$ cat config.mk
export PLATFORM = asap7
export DESIGN_NAME = shared_net_arbiter
export DESIGN_NICKNAME = d
export VERILOG_FILES = /design/src/rtl/shared_net_arbiter_pkg.sv /design/src/rtl/shared_net_arbiter_rr_priority_pick.sv /design/src/rtl/shared_net_arbiter.sv
export SDC_FILE = /design/constraint.sdc
export NUM_CORES = 1
export LEC_CHECK = 0
export BUFFER_PORTS_ARGS = -buffer_cell BUFx2_ASAP7_75t_R
export CAP_MARGIN = 20
export CORE_ASPECT_RATIO = 0.75
export CORE_MARGIN = 1
export CORE_UTILIZATION = 50
export CORNER = BC
export CTS_BUF_LIST = BUFx4_ASAP7_75t_R
export CTS_CLUSTER_DIAMETER = 5
export DETAILED_ROUTE_END_ITERATION = 10
export HOLD_SLACK_MARGIN = 12.0
export PLACE_DENSITY = 0.8
export SLEW_MARGIN = 10
export SYNTH_ARGS = -nofsm -noshare
export SYNTH_HDL_FRONTEND = slang
export SYNTH_HIERARCHICAL = 1
export SYNTH_MINIMUM_KEEP_SIZE = 0
export SYNTH_SLANG_ARGS = --single-unit
$ cat constraint.sdc
# times in ps, capacitances in fF
create_clock -name clk -period 210 [get_ports clk]
set_clock_uncertainty 20 [all_clocks]
set_input_delay 0 -clock clk [delete_from_list [all_inputs] [get_ports clk]]
set_output_delay 0 -clock clk [all_outputs]
set_load 2 [all_outputs]
$ cat src/rtl/shared_net_arbiter_pkg.sv
// Shared definitions for the shared-net arbiter: FSM state encoding,
// the default idle level of the net and the width helpers.
package shared_net_arbiter_pkg;

    typedef enum logic [1:0] {
        ST_IDLE  = 2'd0,
        ST_GRANT = 2'd1,
        ST_TURN  = 2'd2
    } state_t;

    localparam logic IDLE_LEVEL_DEFAULT = 1'b0;

    // Width of a requester index.
    function automatic int id_width(input int n_req);
        return (n_req > 1) ? $clog2(n_req) : 1;
    endfunction

    // Width of a counter that must hold values 0..max_hold without wrapping.
    function automatic int hold_width(input int max_hold);
        return $clog2(max_hold + 1);
    endfunction

endpackage

$ cat src/rtl/shared_net_arbiter_rr_priority_pick.sv
// Combinational round-robin winner search: starts one past the last owner
// and returns the first requester found while moving upward (modulo N_REQ).
module rr_priority_pick
    import shared_net_arbiter_pkg::*;
#(
    parameter int N_REQ = 4
) (
    input  logic [N_REQ-1:0]           req,
    input  logic [id_width(N_REQ)-1:0] last_owner,
    output logic [id_width(N_REQ)-1:0] winner,
    output logic                       found
);

    localparam int ID_W = id_width(N_REQ);

    always_comb begin
        // NOTE: every output gets a default before the search loop so no
        // path through the block leaves a value unassigned (no latch).
        winner = '0;
        found  = 1'b0;
        for (int off = 1; off <= N_REQ; off++) begin
            int cand;
            cand = (int'(last_owner) + off) % N_REQ;
            if (!found && req[ID_W'(cand)]) begin
                found  = 1'b1;
                winner = ID_W'(cand);
            end
        end
    end

endmodule

$ cat src/rtl/shared_net_arbiter.sv
// Round-robin owner of a single shared net: one registered driver at a time,
// bounded hold time and a one-cycle undriven turnaround between owners.
module shared_net_arbiter
    import shared_net_arbiter_pkg::*;
#(
    parameter int   N_REQ      = 4,
    parameter int   MAX_HOLD   = 8,
    parameter logic IDLE_LEVEL = IDLE_LEVEL_DEFAULT
) (
    input  logic                       clk,
    input  logic                       rst_n,
    input  logic [N_REQ-1:0]           req,
    input  logic [N_REQ-1:0]           din,
    output logic [N_REQ-1:0]           gnt,
    output logic [id_width(N_REQ)-1:0] owner_id,
    output logic                       busy,
    output logic                       shared_net
);

    localparam int ID_W   = id_width(N_REQ);
    localparam int HOLD_W = hold_width(MAX_HOLD);
    localparam logic [HOLD_W-1:0] HOLD_MAX = HOLD_W'(MAX_HOLD);

    state_t            state;
    logic [ID_W-1:0]   last_owner;
    logic [HOLD_W-1:0] hold_cnt;
    logic [ID_W-1:0]   winner;
    logic              found;
    logic              release_now;

    rr_priority_pick #(
        .N_REQ (N_REQ)
    ) u_pick (
        .req        (req),
        .last_owner (last_owner),
        .winner     (winner),
        .found      (found)
    );

    // The owner leaves when it stops asking or when its hold budget is spent.
    assign release_now = !req[owner_id] || (hold_cnt == HOLD_MAX);

    // NOTE: state and output registers use non-blocking assignments so every
    // register samples the pre-edge values of the others.
    always_ff @(posedge clk) begin
        if (!rst_n) begin
            state      <= ST_IDLE;
            gnt        <= '0;
            busy       <= 1'b0;
            owner_id   <= '0;
            last_owner <= ID_W'(N_REQ - 1);
            hold_cnt   <= '0;
            shared_net <= IDLE_LEVEL;
        end else begin
            case (state)
                // Arbitration happens both from IDLE and during the turnaround.
                ST_IDLE, ST_TURN: begin
                    shared_net <= IDLE_LEVEL;
                    if (found) begin
                        state      <= ST_GRANT;
                        gnt        <= N_REQ'(1) << winner;
                        busy       <= 1'b1;
                        owner_id   <= winner;
                        last_owner <= winner;
                        hold_cnt   <= HOLD_W'(1);
                    end else begin
                        state <= ST_IDLE;
                        gnt   <= '0;
                        busy  <= 1'b0;
                    end
                end

                ST_GRANT: begin
                    if (release_now) begin
                        state      <= ST_TURN;
                        gnt        <= '0;
                        busy       <= 1'b0;
                        shared_net <= IDLE_LEVEL;
                    end else begin
                        shared_net <= din[owner_id];
                        if (hold_cnt < HOLD_MAX) begin
                            hold_cnt <= hold_cnt + HOLD_W'(1);
                        end
                    end
                end

                default: begin
                    state      <= ST_IDLE;
                    gnt        <= '0;
                    busy       <= 1'b0;
                    shared_net <= IDLE_LEVEL;
                end
            endcase
        end
    end

endmodule

$ cat asap7_excerpts/config.mk
# From asap7/config.mk (excerpt)
# A value set with ?= is a default, which the design's own settings replace.
export DONT_USE_CELLS          = *x1p*_ASAP7* *xp*_ASAP7*
export DONT_USE_CELLS          += SDF* ICG*
export MIN_ROUTING_LAYER       ?= M2
export MIN_CLK_ROUTING_LAYER   ?= M4
export MAX_ROUTING_LAYER       ?= M7
$ cat asap7_excerpts/tech.lef
# From asap7/lef/asap7_tech_1x_201209.lef (excerpt)
LAYER M1
  TYPE ROUTING ;
  DIRECTION VERTICAL ;
  PITCH 0.036 ;
  WIDTH 0.018 ;
END M1
LAYER M2
  TYPE ROUTING ;
  DIRECTION HORIZONTAL ;
  WIDTH 0.018 ;
  PITCH 0.045 0.036 ;
END M2
LAYER M3
  TYPE ROUTING ;
  DIRECTION VERTICAL ;
  PITCH 0.036 ;
  WIDTH 0.018 ;
END M3
LAYER M4
  TYPE ROUTING ;
  DIRECTION HORIZONTAL ;
  PITCH 0.048 ;
  WIDTH 0.024 ;
END M4
LAYER M5
  TYPE ROUTING ;
  DIRECTION VERTICAL ;
  PITCH 0.048 ;
  WIDTH 0.024 ;
END M5
LAYER M6
  TYPE ROUTING ;
  DIRECTION HORIZONTAL ;
  PITCH 0.064 ;
  WIDTH 0.032 ;
END M6
LAYER M7
  TYPE ROUTING ;
  DIRECTION VERTICAL ;
  PITCH 0.064 ;
  WIDTH 0.032 ;
  TYPE ROUTING ;
  DIRECTION VERTICAL ;
END M7
# From asap7/lef/asap7sc7p5t_28_R_1x_220121a.lef (excerpt)
SITE asap7sc7p5t
  CLASS CORE ;
  SIZE 0.054 BY 0.270 ;
END asap7sc7p5t
$ cat asap7_excerpts/setRC.tcl
# From asap7/setRC.tcl (excerpt)
# kohm/um and fF/um, for estimates until the routed wires are extracted.
set_layer_rc -layer M2 -resistance 4.62311E-02 -capacitance 1.84542E-01
set_layer_rc -layer M3 -resistance 3.63251E-02 -capacitance 1.53955E-01
set_layer_rc -layer M4 -resistance 2.03083E-02 -capacitance 1.89434E-01
set_layer_rc -layer M5 -resistance 1.93005E-02 -capacitance 1.71593E-01
set_layer_rc -layer M6 -resistance 1.18619E-02 -capacitance 1.76146E-01
set_layer_rc -layer M7 -resistance 1.25311E-02 -capacitance 1.47030E-01
set_wire_rc -signal -resistance 3.23151E-02 -capacitance 1.73323E-01
set_wire_rc -clock -resistance 5.13971E-02 -capacitance 1.44549E-01
$ cat asap7_excerpts/cells.lib
/* Excerpt of the cell library that the flow read, with its values unchanged. Cells: for some kinds
   of gate, the type with the most instances after synthesis (run 1). Some cells of the worst setup
   path after layout (run 1) are included. Some of that path's arcs have their delay table, with
   only the index points near the path's slews and loads. Of an arc's conditions, only those that
   set its delay on the path are kept. Units and nominal conditions, the same in each file, are
   given once. Everything else is left out. */
/* asap7/lib/NLDM/asap7sc7p5t_AO_RVT_FF_nldm_211120.lib.gz */
library (asap7sc7p5t_AO_RVT_FF_nldm_211120) {
  delay_model : table_lookup;
  capacitive_load_unit (1,ff);
  leakage_power_unit : "1pW";
  time_unit : "1ps";
  voltage_unit : "1V";
  input_threshold_pct_fall : 50;
  input_threshold_pct_rise : 50;
  nom_temperature : 0;
  nom_voltage : 0.77;
  output_threshold_pct_fall : 50;
  output_threshold_pct_rise : 50;
  slew_lower_threshold_pct_fall : 10;
  slew_lower_threshold_pct_rise : 10;
  slew_upper_threshold_pct_fall : 90;
  slew_upper_threshold_pct_rise : 90;
  operating_conditions (PVT_0P77V_0C) {
    process : 1;
    temperature : 0;
    voltage : 0.77;
  }
  lu_table_template (delay_template_7x7_x1) {
    variable_1 : input_net_transition;
    variable_2 : total_output_net_capacitance;
  }
  cell (AOI211x1_ASAP7_75t_R) {
    area : 0.17496;
    pin (Y) {
      direction : output;
      function : "(!A1 * !B * !C) + (!A2 * !B * !C)";
      timing () {
        related_pin : "C";
        timing_sense : negative_unate;
        timing_type : combinational;
        when : "(!A1 * A2 * !B)";
        cell_rise (delay_template_7x7_x1) {
          index_1 ("40, 80");
          index_2 ("0.72, 1.44, 2.88");
          values ( \
            "15.6179, 19.7792, 26.7453", \
            "19.9691, 25.2991, 34.158" \
          );
        }
      }
    }
    pin (A1) {
      direction : input;
      capacitance : 0.91577;
      rise_capacitance : 0.9071;
      fall_capacitance : 0.91577;
    }
    pin (A2) {
      direction : input;
      capacitance : 0.997;
      rise_capacitance : 0.981187;
      fall_capacitance : 0.997;
    }
    pin (B) {
      direction : input;
      capacitance : 0.975073;
      rise_capacitance : 0.958762;
      fall_capacitance : 0.975073;
    }
    pin (C) {
      direction : input;
      capacitance : 1.05968;
      rise_capacitance : 1.05968;
      fall_capacitance : 1.05803;
    }
  }
}
/* asap7/lib/NLDM/asap7sc7p5t_INVBUF_RVT_FF_nldm_220122.lib.gz */
library (asap7sc7p5t_INVBUF_RVT_FF_nldm_211120) {
  cell (INVx1_ASAP7_75t_R) {
    area : 0.04374;
    leakage_power () {
      value : 32.6162;
    }
    pin (Y) {
      direction : output;
      function : "!A";
    }
    pin (A) {
      direction : input;
      capacitance : 0.683716;
      rise_capacitance : 0.683678;
      fall_capacitance : 0.683716;
    }
  }
}
/* asap7/lib/NLDM/asap7sc7p5t_OA_RVT_FF_nldm_211120.lib.gz */
library (asap7sc7p5t_OA_RVT_FF_nldm_211120) {
  lu_table_template (delay_template_7x7_x1) {
    variable_1 : input_net_transition;
    variable_2 : total_output_net_capacitance;
  }
  cell (OA211x2_ASAP7_75t_R) {
    area : 0.11664;
    pin (Y) {
      direction : output;
      function : "(A1 * B * C) + (A2 * B * C)";
      timing () {
        related_pin : "C";
        timing_sense : positive_unate;
        timing_type : combinational;
        when : "(A1 * A2 * B)";
        cell_fall (delay_template_7x7_x1) {
          index_1 ("10, 20");
          index_2 ("1.44, 2.88");
          values ( \
            "28.6706, 31.5883", \
            "31.9513, 34.8739" \
          );
        }
      }
    }
    pin (A1) {
      direction : input;
      capacitance : 0.541166;
      rise_capacitance : 0.536639;
      fall_capacitance : 0.541166;
    }
    pin (A2) {
      direction : input;
      capacitance : 0.570419;
      rise_capacitance : 0.570067;
      fall_capacitance : 0.570419;
    }
    pin (B) {
      direction : input;
      capacitance : 0.437017;
      rise_capacitance : 0.437017;
      fall_capacitance : 0.430291;
    }
    pin (C) {
      direction : input;
      capacitance : 0.447261;
      rise_capacitance : 0.447261;
      fall_capacitance : 0.439142;
    }
  }
}
/* asap7/lib/NLDM/asap7sc7p5t_SIMPLE_RVT_FF_nldm_211120.lib.gz */
library (asap7sc7p5t_SIMPLE_RVT_FF_nldm_250407) {
  lu_table_template (delay_template_7x7) {
    variable_1 : input_net_transition;
    variable_2 : total_output_net_capacitance;
  }
  cell (NAND2x1_ASAP7_75t_R) {
    area : 0.08748;
    cell_leakage_power : 73.0228;
    leakage_power () {
      value : 73.0228;
    }
    pin (Y) {
      direction : output;
      function : "(!A) + (!B)";
    }
    pin (A) {
      direction : input;
      capacitance : 1.07898;
      rise_capacitance : 1.07898;
      fall_capacitance : 1.04531;
    }
    pin (B) {
      direction : input;
      capacitance : 1.08055;
      rise_capacitance : 1.07894;
      fall_capacitance : 1.08055;
    }
  }
  cell (OR3x1_ASAP7_75t_R) {
    area : 0.08748;
    pin (Y) {
      direction : output;
      function : "(A) + (B) + (C)";
      timing () {
        related_pin : "B";
        timing_sense : positive_unate;
        timing_type : combinational;
        cell_fall (delay_template_7x7) {
          index_1 ("10, 20");
          index_2 ("5.76, 11.52");
          values ( \
            "34.4821, 48.1633", \
            "36.6892, 50.3726" \
          );
        }
      }
    }
    pin (A) {
      direction : input;
      capacitance : 0.653695;
      rise_capacitance : 0.653695;
      fall_capacitance : 0.652467;
    }
    pin (B) {
      direction : input;
      capacitance : 0.613187;
      rise_capacitance : 0.60146;
      fall_capacitance : 0.613187;
    }
    pin (C) {
      direction : input;
      capacitance : 0.646268;
      rise_capacitance : 0.633163;
      fall_capacitance : 0.646268;
    }
  }
}
/* asap7/lib/NLDM/asap7sc7p5t_SEQ_RVT_FF_nldm_220123.lib */
library (asap7sc7p5t_SEQ_RVT_FF_nldm_220123) {
  lu_table_template (delay_template_7x7) {
    variable_1 : input_net_transition;
    variable_2 : total_output_net_capacitance;
  }
  cell (DFFHQNx1_ASAP7_75t_R) {
    area : 0.2916;
    leakage_power () {
      value : 150.698;
    }
    pin (QN) {
      direction : output;
      function : "IQN";
      timing () {
        related_pin : "CLK";
        timing_sense : non_unate;
        timing_type : rising_edge;
        cell_rise (delay_template_7x7) {
          index_1 ("10, 20");
          index_2 ("5.76, 11.52");
          values ( \
            "53.2093, 69.1807", \
            "55.7888, 71.7458" \
          );
        }
      }
    }
    pin (CLK) {
      direction : input;
      capacitance : 0.52201;
      rise_capacitance : 0.517449;
      fall_capacitance : 0.52201;
    }
    pin (D) {
      direction : input;
      capacitance : 0.62135;
      rise_capacitance : 0.62135;
      fall_capacitance : 0.619256;
    }
    ff (IQN,IQNN) {
      clocked_on : "CLK";
      next_state : "!D";
    }
  }
}
## The excerpt's cells in the synthesized netlist (run 1)

Instances and area:

| cell type | count | total area (µm²) |
|---|---|---|
| INVx1 | 21 | 0.919 |
| DFFHQNx1 | 15 | 4.374 |
| NAND2x1 | 6 | 0.525 |
| OR3x1 | 4 | 0.350 |
| OA211x2 | 3 | 0.350 |
| AOI211x1 | 1 | 0.175 |
| types not in the excerpt (19) | 47 | 5.307 |
| all cells | 97 | 11.999 |

## Slew, load and delay along the final worst setup path (run 1)

Loads are pin plus wire capacitance. Wire resistance can move a delay away from a plain table lookup.

- Path kind: register to register
- Launch clock arrival: 37.1 ps

Arcs:

| cell type | pins | transitions | wire delay to the input (ps) | slew at the input (ps) | fanout | load capacitance (fF) | arc delay (ps) |
|---|---|---|---|---|---|---|---|
| DFFHQNx1 | CLK -> QN | rise -> rise | 0.0 | 14.0 | 4 | 6.47 | 56.1 |
| INVx6 | A -> Y | rise -> fall | 0.2 | 47.1 | 4 | 3.14 | 8.7 |
| OA211x2 | C -> Y | fall -> fall | 0.1 | 11.2 | 2 | 1.89 | 29.9 |
| AO21x1 | B -> Y | fall -> fall | 0.1 | 12.4 | 2 | 1.35 | 18.5 |
| OR3x1 | B -> Y | fall -> fall | 0.1 | 11.0 | 6 | 8.29 | 40.2 |
| AOI211x1 | C -> Y | fall -> rise | 0.5 | 47.5 | 1 | 0.85 | 17.2 |

- Arrival time: 208.8 ps
- Data required time: 215.3 ps
- Path slack: 6.4 ps

==> impl_metrics.tcl, run 1 <==
set metrics [dict create \
    grtUsagem2 0.1439 \
    syn_nets 107 \
    synth_area_um2 12.00 \
    numCtsBuffers 3 \
    yosys-top-cells-area "DFFHQNx1 36%, INVx1 7.7%, OAI22x1 4.9%" \
    ys_seq_elements 15 \
    clk_pin_slew_ps 14 \
    register_area_um2 4.374 \
    setup-tns-final_ps 0 \
    multi_input_area_um2 6.036 \
    ioPinCount 18 \
    synthArstFlopShare 0 \
    crit_fanout 6 \
    maxSlewViolCount 0 \
    clock-sinks 15 \
    die_w_um 7.656 \
    rsz0062_at_grt "false" \
    cp-start-kind "flop" \
    finalSetupViolCount 0 \
    ys_warn_count 33 \
    cap_viol_max_count 0 \
    drc 0 \
    die_area_um2 47.79 \
    arrival_ps 209 \
    track_usage 0.07422 \
    finalNetCount 168 \
    die_height_um 6.242 \
    synth_largest_area_cell "DFFHQNx1" \
    wl_per_cell_um 1.406 \
    seq_area_frac_synth 0.3645 \
    synth_cell_types 25 \
    syn_inst 97 \
    cts_root_buffer "BUFx4" \
    avgSynthCellArea_um2 0.1237 \
    diodes 0 \
    coreArea_um2 22.74 \
    cts_tree "done" \
    grt.overflow.total 0 \
    period_share 0.9694 \
    fmax_ghz 4.912 \
    ys.flop_type "DFFHQNx1" \
    slew_headroom 0.8329 \
    vias_per_cell 5.840 \
    max-vdd-ir-drop_mv 9.157 \
    fp-row-count 15 \
    h-tree-depth 1 \
    use_m4 0.02946 \
    powerDensity_mw_per_mm2 21020 \
    netlist.area_leader.share 0.3645 \
    hold_viol 0 \
    vias 1092 \
    min-delay-start "req[2]" \
    fin_util 0.7571 \
    routabilityCongestion 0.4667 \
    grt_pass1_wl_um 436 \
    hp-class "in2reg" \
    num-fill-cells 119 \
    initial_core_util 0.5275 \
    numPortBuffers 17 \
    worstSetupStartpoint "owner_id[1]$_SDFFE_PN0P_" \
    drt-total-wl_um 263 \
    postRouteAntennaNets 0 \
    cts_buffer_depth 2 \
    drt_iter0_drc 1 \
    total_power_uw 361.9 \
    holdWs_ps 14.09 \
    critical_path_class "reg2reg" \
    grt_max_degree 9 \
    power.leakage_nw 9.935 \
    clock_latency_ps 38 \
    top_usage_layer "M3" \
    area_growth_pct 43.50 \
    m3_usage 0.1607 \
    cp-end-kind "flop" \
    final_common_cell "BUFx2" \
    worst_pin_slew_ps 53.48 \
    post-place-ws_ps 11.84 \
    outcome "finished clean" \
    drtPass1Iterations 2 \
    drive_above_1_share 0.5159 \
    dp_hpwl_um 179.7 \
    r2r-start "owner_id[1]$_SDFFE_PN0P_" \
    final_cell_mix "55 x BUFx2, 20 x INVx1, 15 x DFFHQNx1" \
    required_ps 215 \
    layout_setup_ws_ps 6.425 \
    fin_crit_ps 203.6 \
    grt_pass1_vias 1041 \
]
-- report_power, final --
part           internal (mW)  total, mW  switching, mW
combinational         0.0706      0.138         0.0676
sequential             0.128      0.142         0.0138
clock                 0.0454     0.0817         0.0363
total                  0.244      0.362          0.118
-- logic make-up (layout without fill, tap and decap cells) --
kind of cell,after synthesis,count (layout),synth area share
buffers and inverters,27,87,0.1324
DFF,15,15,0.3645
AOI/OAI and AO/OA,30,30,0.3050
and+or+nand+nor,25,25,0.1981
-- what timing repair did --
action / 4_1_cts / 5_1_grt
gates resized for setup: 0 / 1
setup buffers: 0 / 1
hold buffers: 38 / 0
endpoints found under the setup margin: 0 / 5
endpoints found under the hold margin: 15 / 0
-- sequential cells by signal, summed over array words and instances, names as in the netlist --
signal / count
gnt: 4
last_owner: 2
shared_net: 1
hold_cnt: 4
owner_id: 2
state: 1
busy: 1
-- layout make-up --
class / instances / area share
repair buffers: 59 / 0.2532
multi-input cells: 55 / 0.3505
flip-flops and latches: 15 / 0.2540
clock buffers: 4 / 0.02371
well taps: 30 / 0.05080
inverters: 24 / 0.06774
-- metal layers --
layer,share of wire,wire (um)
M7,0,0
M6,0,0
M5,0.034,9
M4,0.11,29
M3,0.50,131
M2,0.36,94
-- critical path: stages, from the launching register on --
cell	delay, ps
DFFHQNx1	56
INVx6	9
OA211x2	30
AO21x1	18
OR3x1	40
AOI211x1	17
-- cell usage after synthesis, types with 4 or more instances --
master,count
AO21x1,5
INVx1,21
OA21x2,4
OAI22x1,4
AOI21x1,4
NAND2x1,6
OR4x1,4
OAI21x1,4
DFFHQNx1,15
OR3x1,4
-- path summary, 6_finish.rpt --
kind	to	slack [ps]	cells after the start
hold / removal	last_owner[1]$_SDFFE_PN1P_	14	6
hold reg to reg	gnt[0]$_SDFFE_PN0P_	16	1
setup reg to reg	shared_net$_SDFF_PP0_	6	5
setup / recovery	shared_net$_SDFF_PP0_	6	5
-- through the flow --
stage / area [um^2] / std cells
6_report: 17.22 / 187
5_1_grt: 17.22 / 187
4_1_cts: 17.12 / 186
3_5_place_dp: 13.94 / 144
3_3_place_gp: 13.94 / 144
2_1_floorplan: 12.00 / 97
No activity file was read; power rests on OpenSTA's default activity.
==> run 2, diff against run 1 <==
- ABC_AREA: not set -> 1
- MAX_ROUTING_LAYER: not set -> M5
- PLACE_DENSITY: 0.8 -> 0.78
==> impl_metrics.tcl, run 2 <==
set metrics [dict create \
    cts_tree "done" \
    clock_latency_ps 37 \
    wl_per_cell_um 1.431 \
    slew_headroom 0.8214 \
    min-delay-start "req[3]" \
    fmax_ghz 4.337 \
    dp_hpwl_um 285.4 \
    drtPass1Iterations 2 \
    finalNetCount 235 \
    track_usage 0.1015 \
    ioPinCount 18 \
    yosysMostFrequentCell "NAND2x1" \
    finalNonFillerCells 262 \
    reg_top3 "gnt (4), hold_cnt (4)" \
    avgSynthCellArea_um2 0.1144 \
    drt_iter0_drc 6 \
    initial_core_util 0.5153 \
    total_power_mw 1.039 \
    multi_input_area_um2 12.60 \
    min_delay_worst_endpoint "state[1]$_SDFFE_PN0P_" \
    final_cell_mix "40 x BUFx2, 24 x NAND2x1, 21 x INVx1" \
    period_share 1.098 \
    register_area_um2 4.374 \
    cap_viol_max_count 0 \
    coreArea_um2 35.74 \
    synth_largest_area_cell "DFFHQNx1" \
    ys_warn_count 33 \
    powerDensity_mw_per_mm2 41420 \
    hold_viol 0 \
    ys.flop_type "DFFHQNx1" \
    die_w_um 9.007 \
    layout_setup_ws_ps -20.55 \
    netlist.area_leader.share 0.2375 \
    routabilityCongestion 0.5916 \
    fp-row-count 19 \
    max-vdd-ir-drop_mv 9.505 \
    arrival_ps 237 \
    power.leakage_nw 16.01 \
    ff2ff_setup_slack_ps -21 \
    diodes 0 \
    setup-tns-final_ps -151.7 \
    yosys-top-cells-area "DFFHQNx1 24%, NAND2x1 14%, AOI21x1 11%" \
    fin_crit_ps 230.6 \
    vias 1492 \
    cts_root_buffer "BUFx4" \
    num-fill-cells 184 \
    rsz0062_at_grt "true" \
    numPortBuffers 17 \
    reg2reg_depth 11 \
    numCtsBuffers 3 \
    maxSlewViolCount 0 \
    cp-start-kind "flop" \
    ys_seq_elements 15 \
    r2r-start "last_owner[0]$_SDFFE_PN1P_" \
    critical_path_class "reg2reg" \
    outcome "finished with violations" \
    hp-class "in2reg" \
    syn_nets 171 \
    finalSetupViolCount 13 \
    postRouteAntennaNets 0 \
    cp-end-kind "flop" \
    grt.overflow.total 0 \
    holdWs_ps 12.27 \
    synth_cell_types 28 \
    grt_max_degree 11 \
    drc 0 \
    post-place-ws_ps -20.57 \
    clock-sinks 15 \
    violations "negative setup slack" \
    clk_pin_slew_ps 14 \
    synth_common_cells "30 x NAND2x1, 25 x INVx1, 18 x AOI21x1, 18 x NOR2x1, 15 x DFFHQNx1" \
    h-tree-depth 1 \
    grt_pass1_vias 1447 \
    reg2reg_to "gnt[2]$_SDFFE_PN0P_" \
    crit_fanout 4 \
    die_area_um2 65.35 \
    required_ps 217 \
    grt_pass1_wl_um 645 \
    synth_area_um2 18.42 \
    seq_area_frac_synth 0.2375 \
    cts_buffer_depth 2 \
    worst_pin_slew_ps 57.16 \
    synthArstFlopShare 0 \
    holdPathStages 6 \
    drive_above_1_share 0.4330 \
    numPlacedInstances 231 \
    drt-total-wl_um 375 \
    die_height_um 7.255 \
    final_common_cell "BUFx2" \
    area_growth_pct 36.18 \
    syn_inst 161 \
    vias_per_cell 5.695 \
]
-- run 2: worst max-delay path by stage --
stage	start	end	slack [ps]
after global placement	last_owner[0]$_SDFFE_PN1P_	owner_id[0]$_SDFFE_PN0P_	-17
after detailed placement	last_owner[0]$_SDFFE_PN1P_	owner_id[0]$_SDFFE_PN0P_	-21
after CTS	last_owner[0]$_SDFFE_PN1P_	gnt[2]$_SDFFE_PN0P_	-17
after global routing	last_owner[0]$_SDFFE_PN1P_	gnt[3]$_SDFFE_PN0P_	-27
after floorplan	last_owner[0]$_SDFFE_PN1P_	gnt[2]$_SDFFE_PN0P_	-17
final	last_owner[0]$_SDFFE_PN1P_	gnt[2]$_SDFFE_PN0P_	-21
-- run 2: where the power goes --
group	switching (mW)	internal (mW)	total, mW
logic	0.430	0.332	0.762
clock network	0.0349	0.0454	0.0803
registers	0.0300	0.167	0.197
total	0.495	0.544	1.04
-- run 2: logic make-up after synthesis --
group	after synthesis	synth area share
buffers and inverters	34	0.1069
flip-flops	15	0.2375
AO/OA/AOI/OAI	39	0.2454
XOR/XNOR	1	0.009501
AND/OR/NAND/NOR	72	0.4006
-- run 2: worst max-delay path, cell delays in order, from the launching register on --
cell,delay [ps]
DFFHQNx1,39
INVx2,12
BUFx4f,18
NAND2x1,11
NAND2x1,13
NOR2x1,17
BUFx3,16
AOI21x1,7
NAND3x1,22
INVx2,8
OR4x1,26
AOI21x1,9
-- run 2: timing repair --
item	4_1_cts	5_1_grt
endpoints found under the setup margin	13	13
resized for setup	7	6
setup buffers	1	3
endpoints found under the hold margin	15	0
hold buffers	23	0
pin swaps	4	10
-- run 2: stage by stage --
step	utilization	instance area, um^2
after floorplan	-	18.47
after CTS	0.6834	24.42
after global placement	0.6153	21.99
after global routing	0.7018	25.08
after detailed placement	0.6153	21.99
final	0.7018	25.08
-- run 2: per-layer routing --
layer  up-vias  track usage  routed length [um]
M4           7      0.02192                  31
M1         632            -                   -
M3          67       0.1652                 182
M2         786       0.1778                 158
M5           0     0.009695                   3
M7           -            -                   0
M6           0            -                   0
-- run 2: area by class of cell --
type / instances / area share
Timing Repair Buffer: 62 / 0.2000
Tap cell: 38 / 0.04419
Clock buffer: 4 / 0.01628
Multi-Input combinational cell: 112 / 0.5023
Inverter: 31 / 0.06279
Sequential cell: 15 / 0.1744
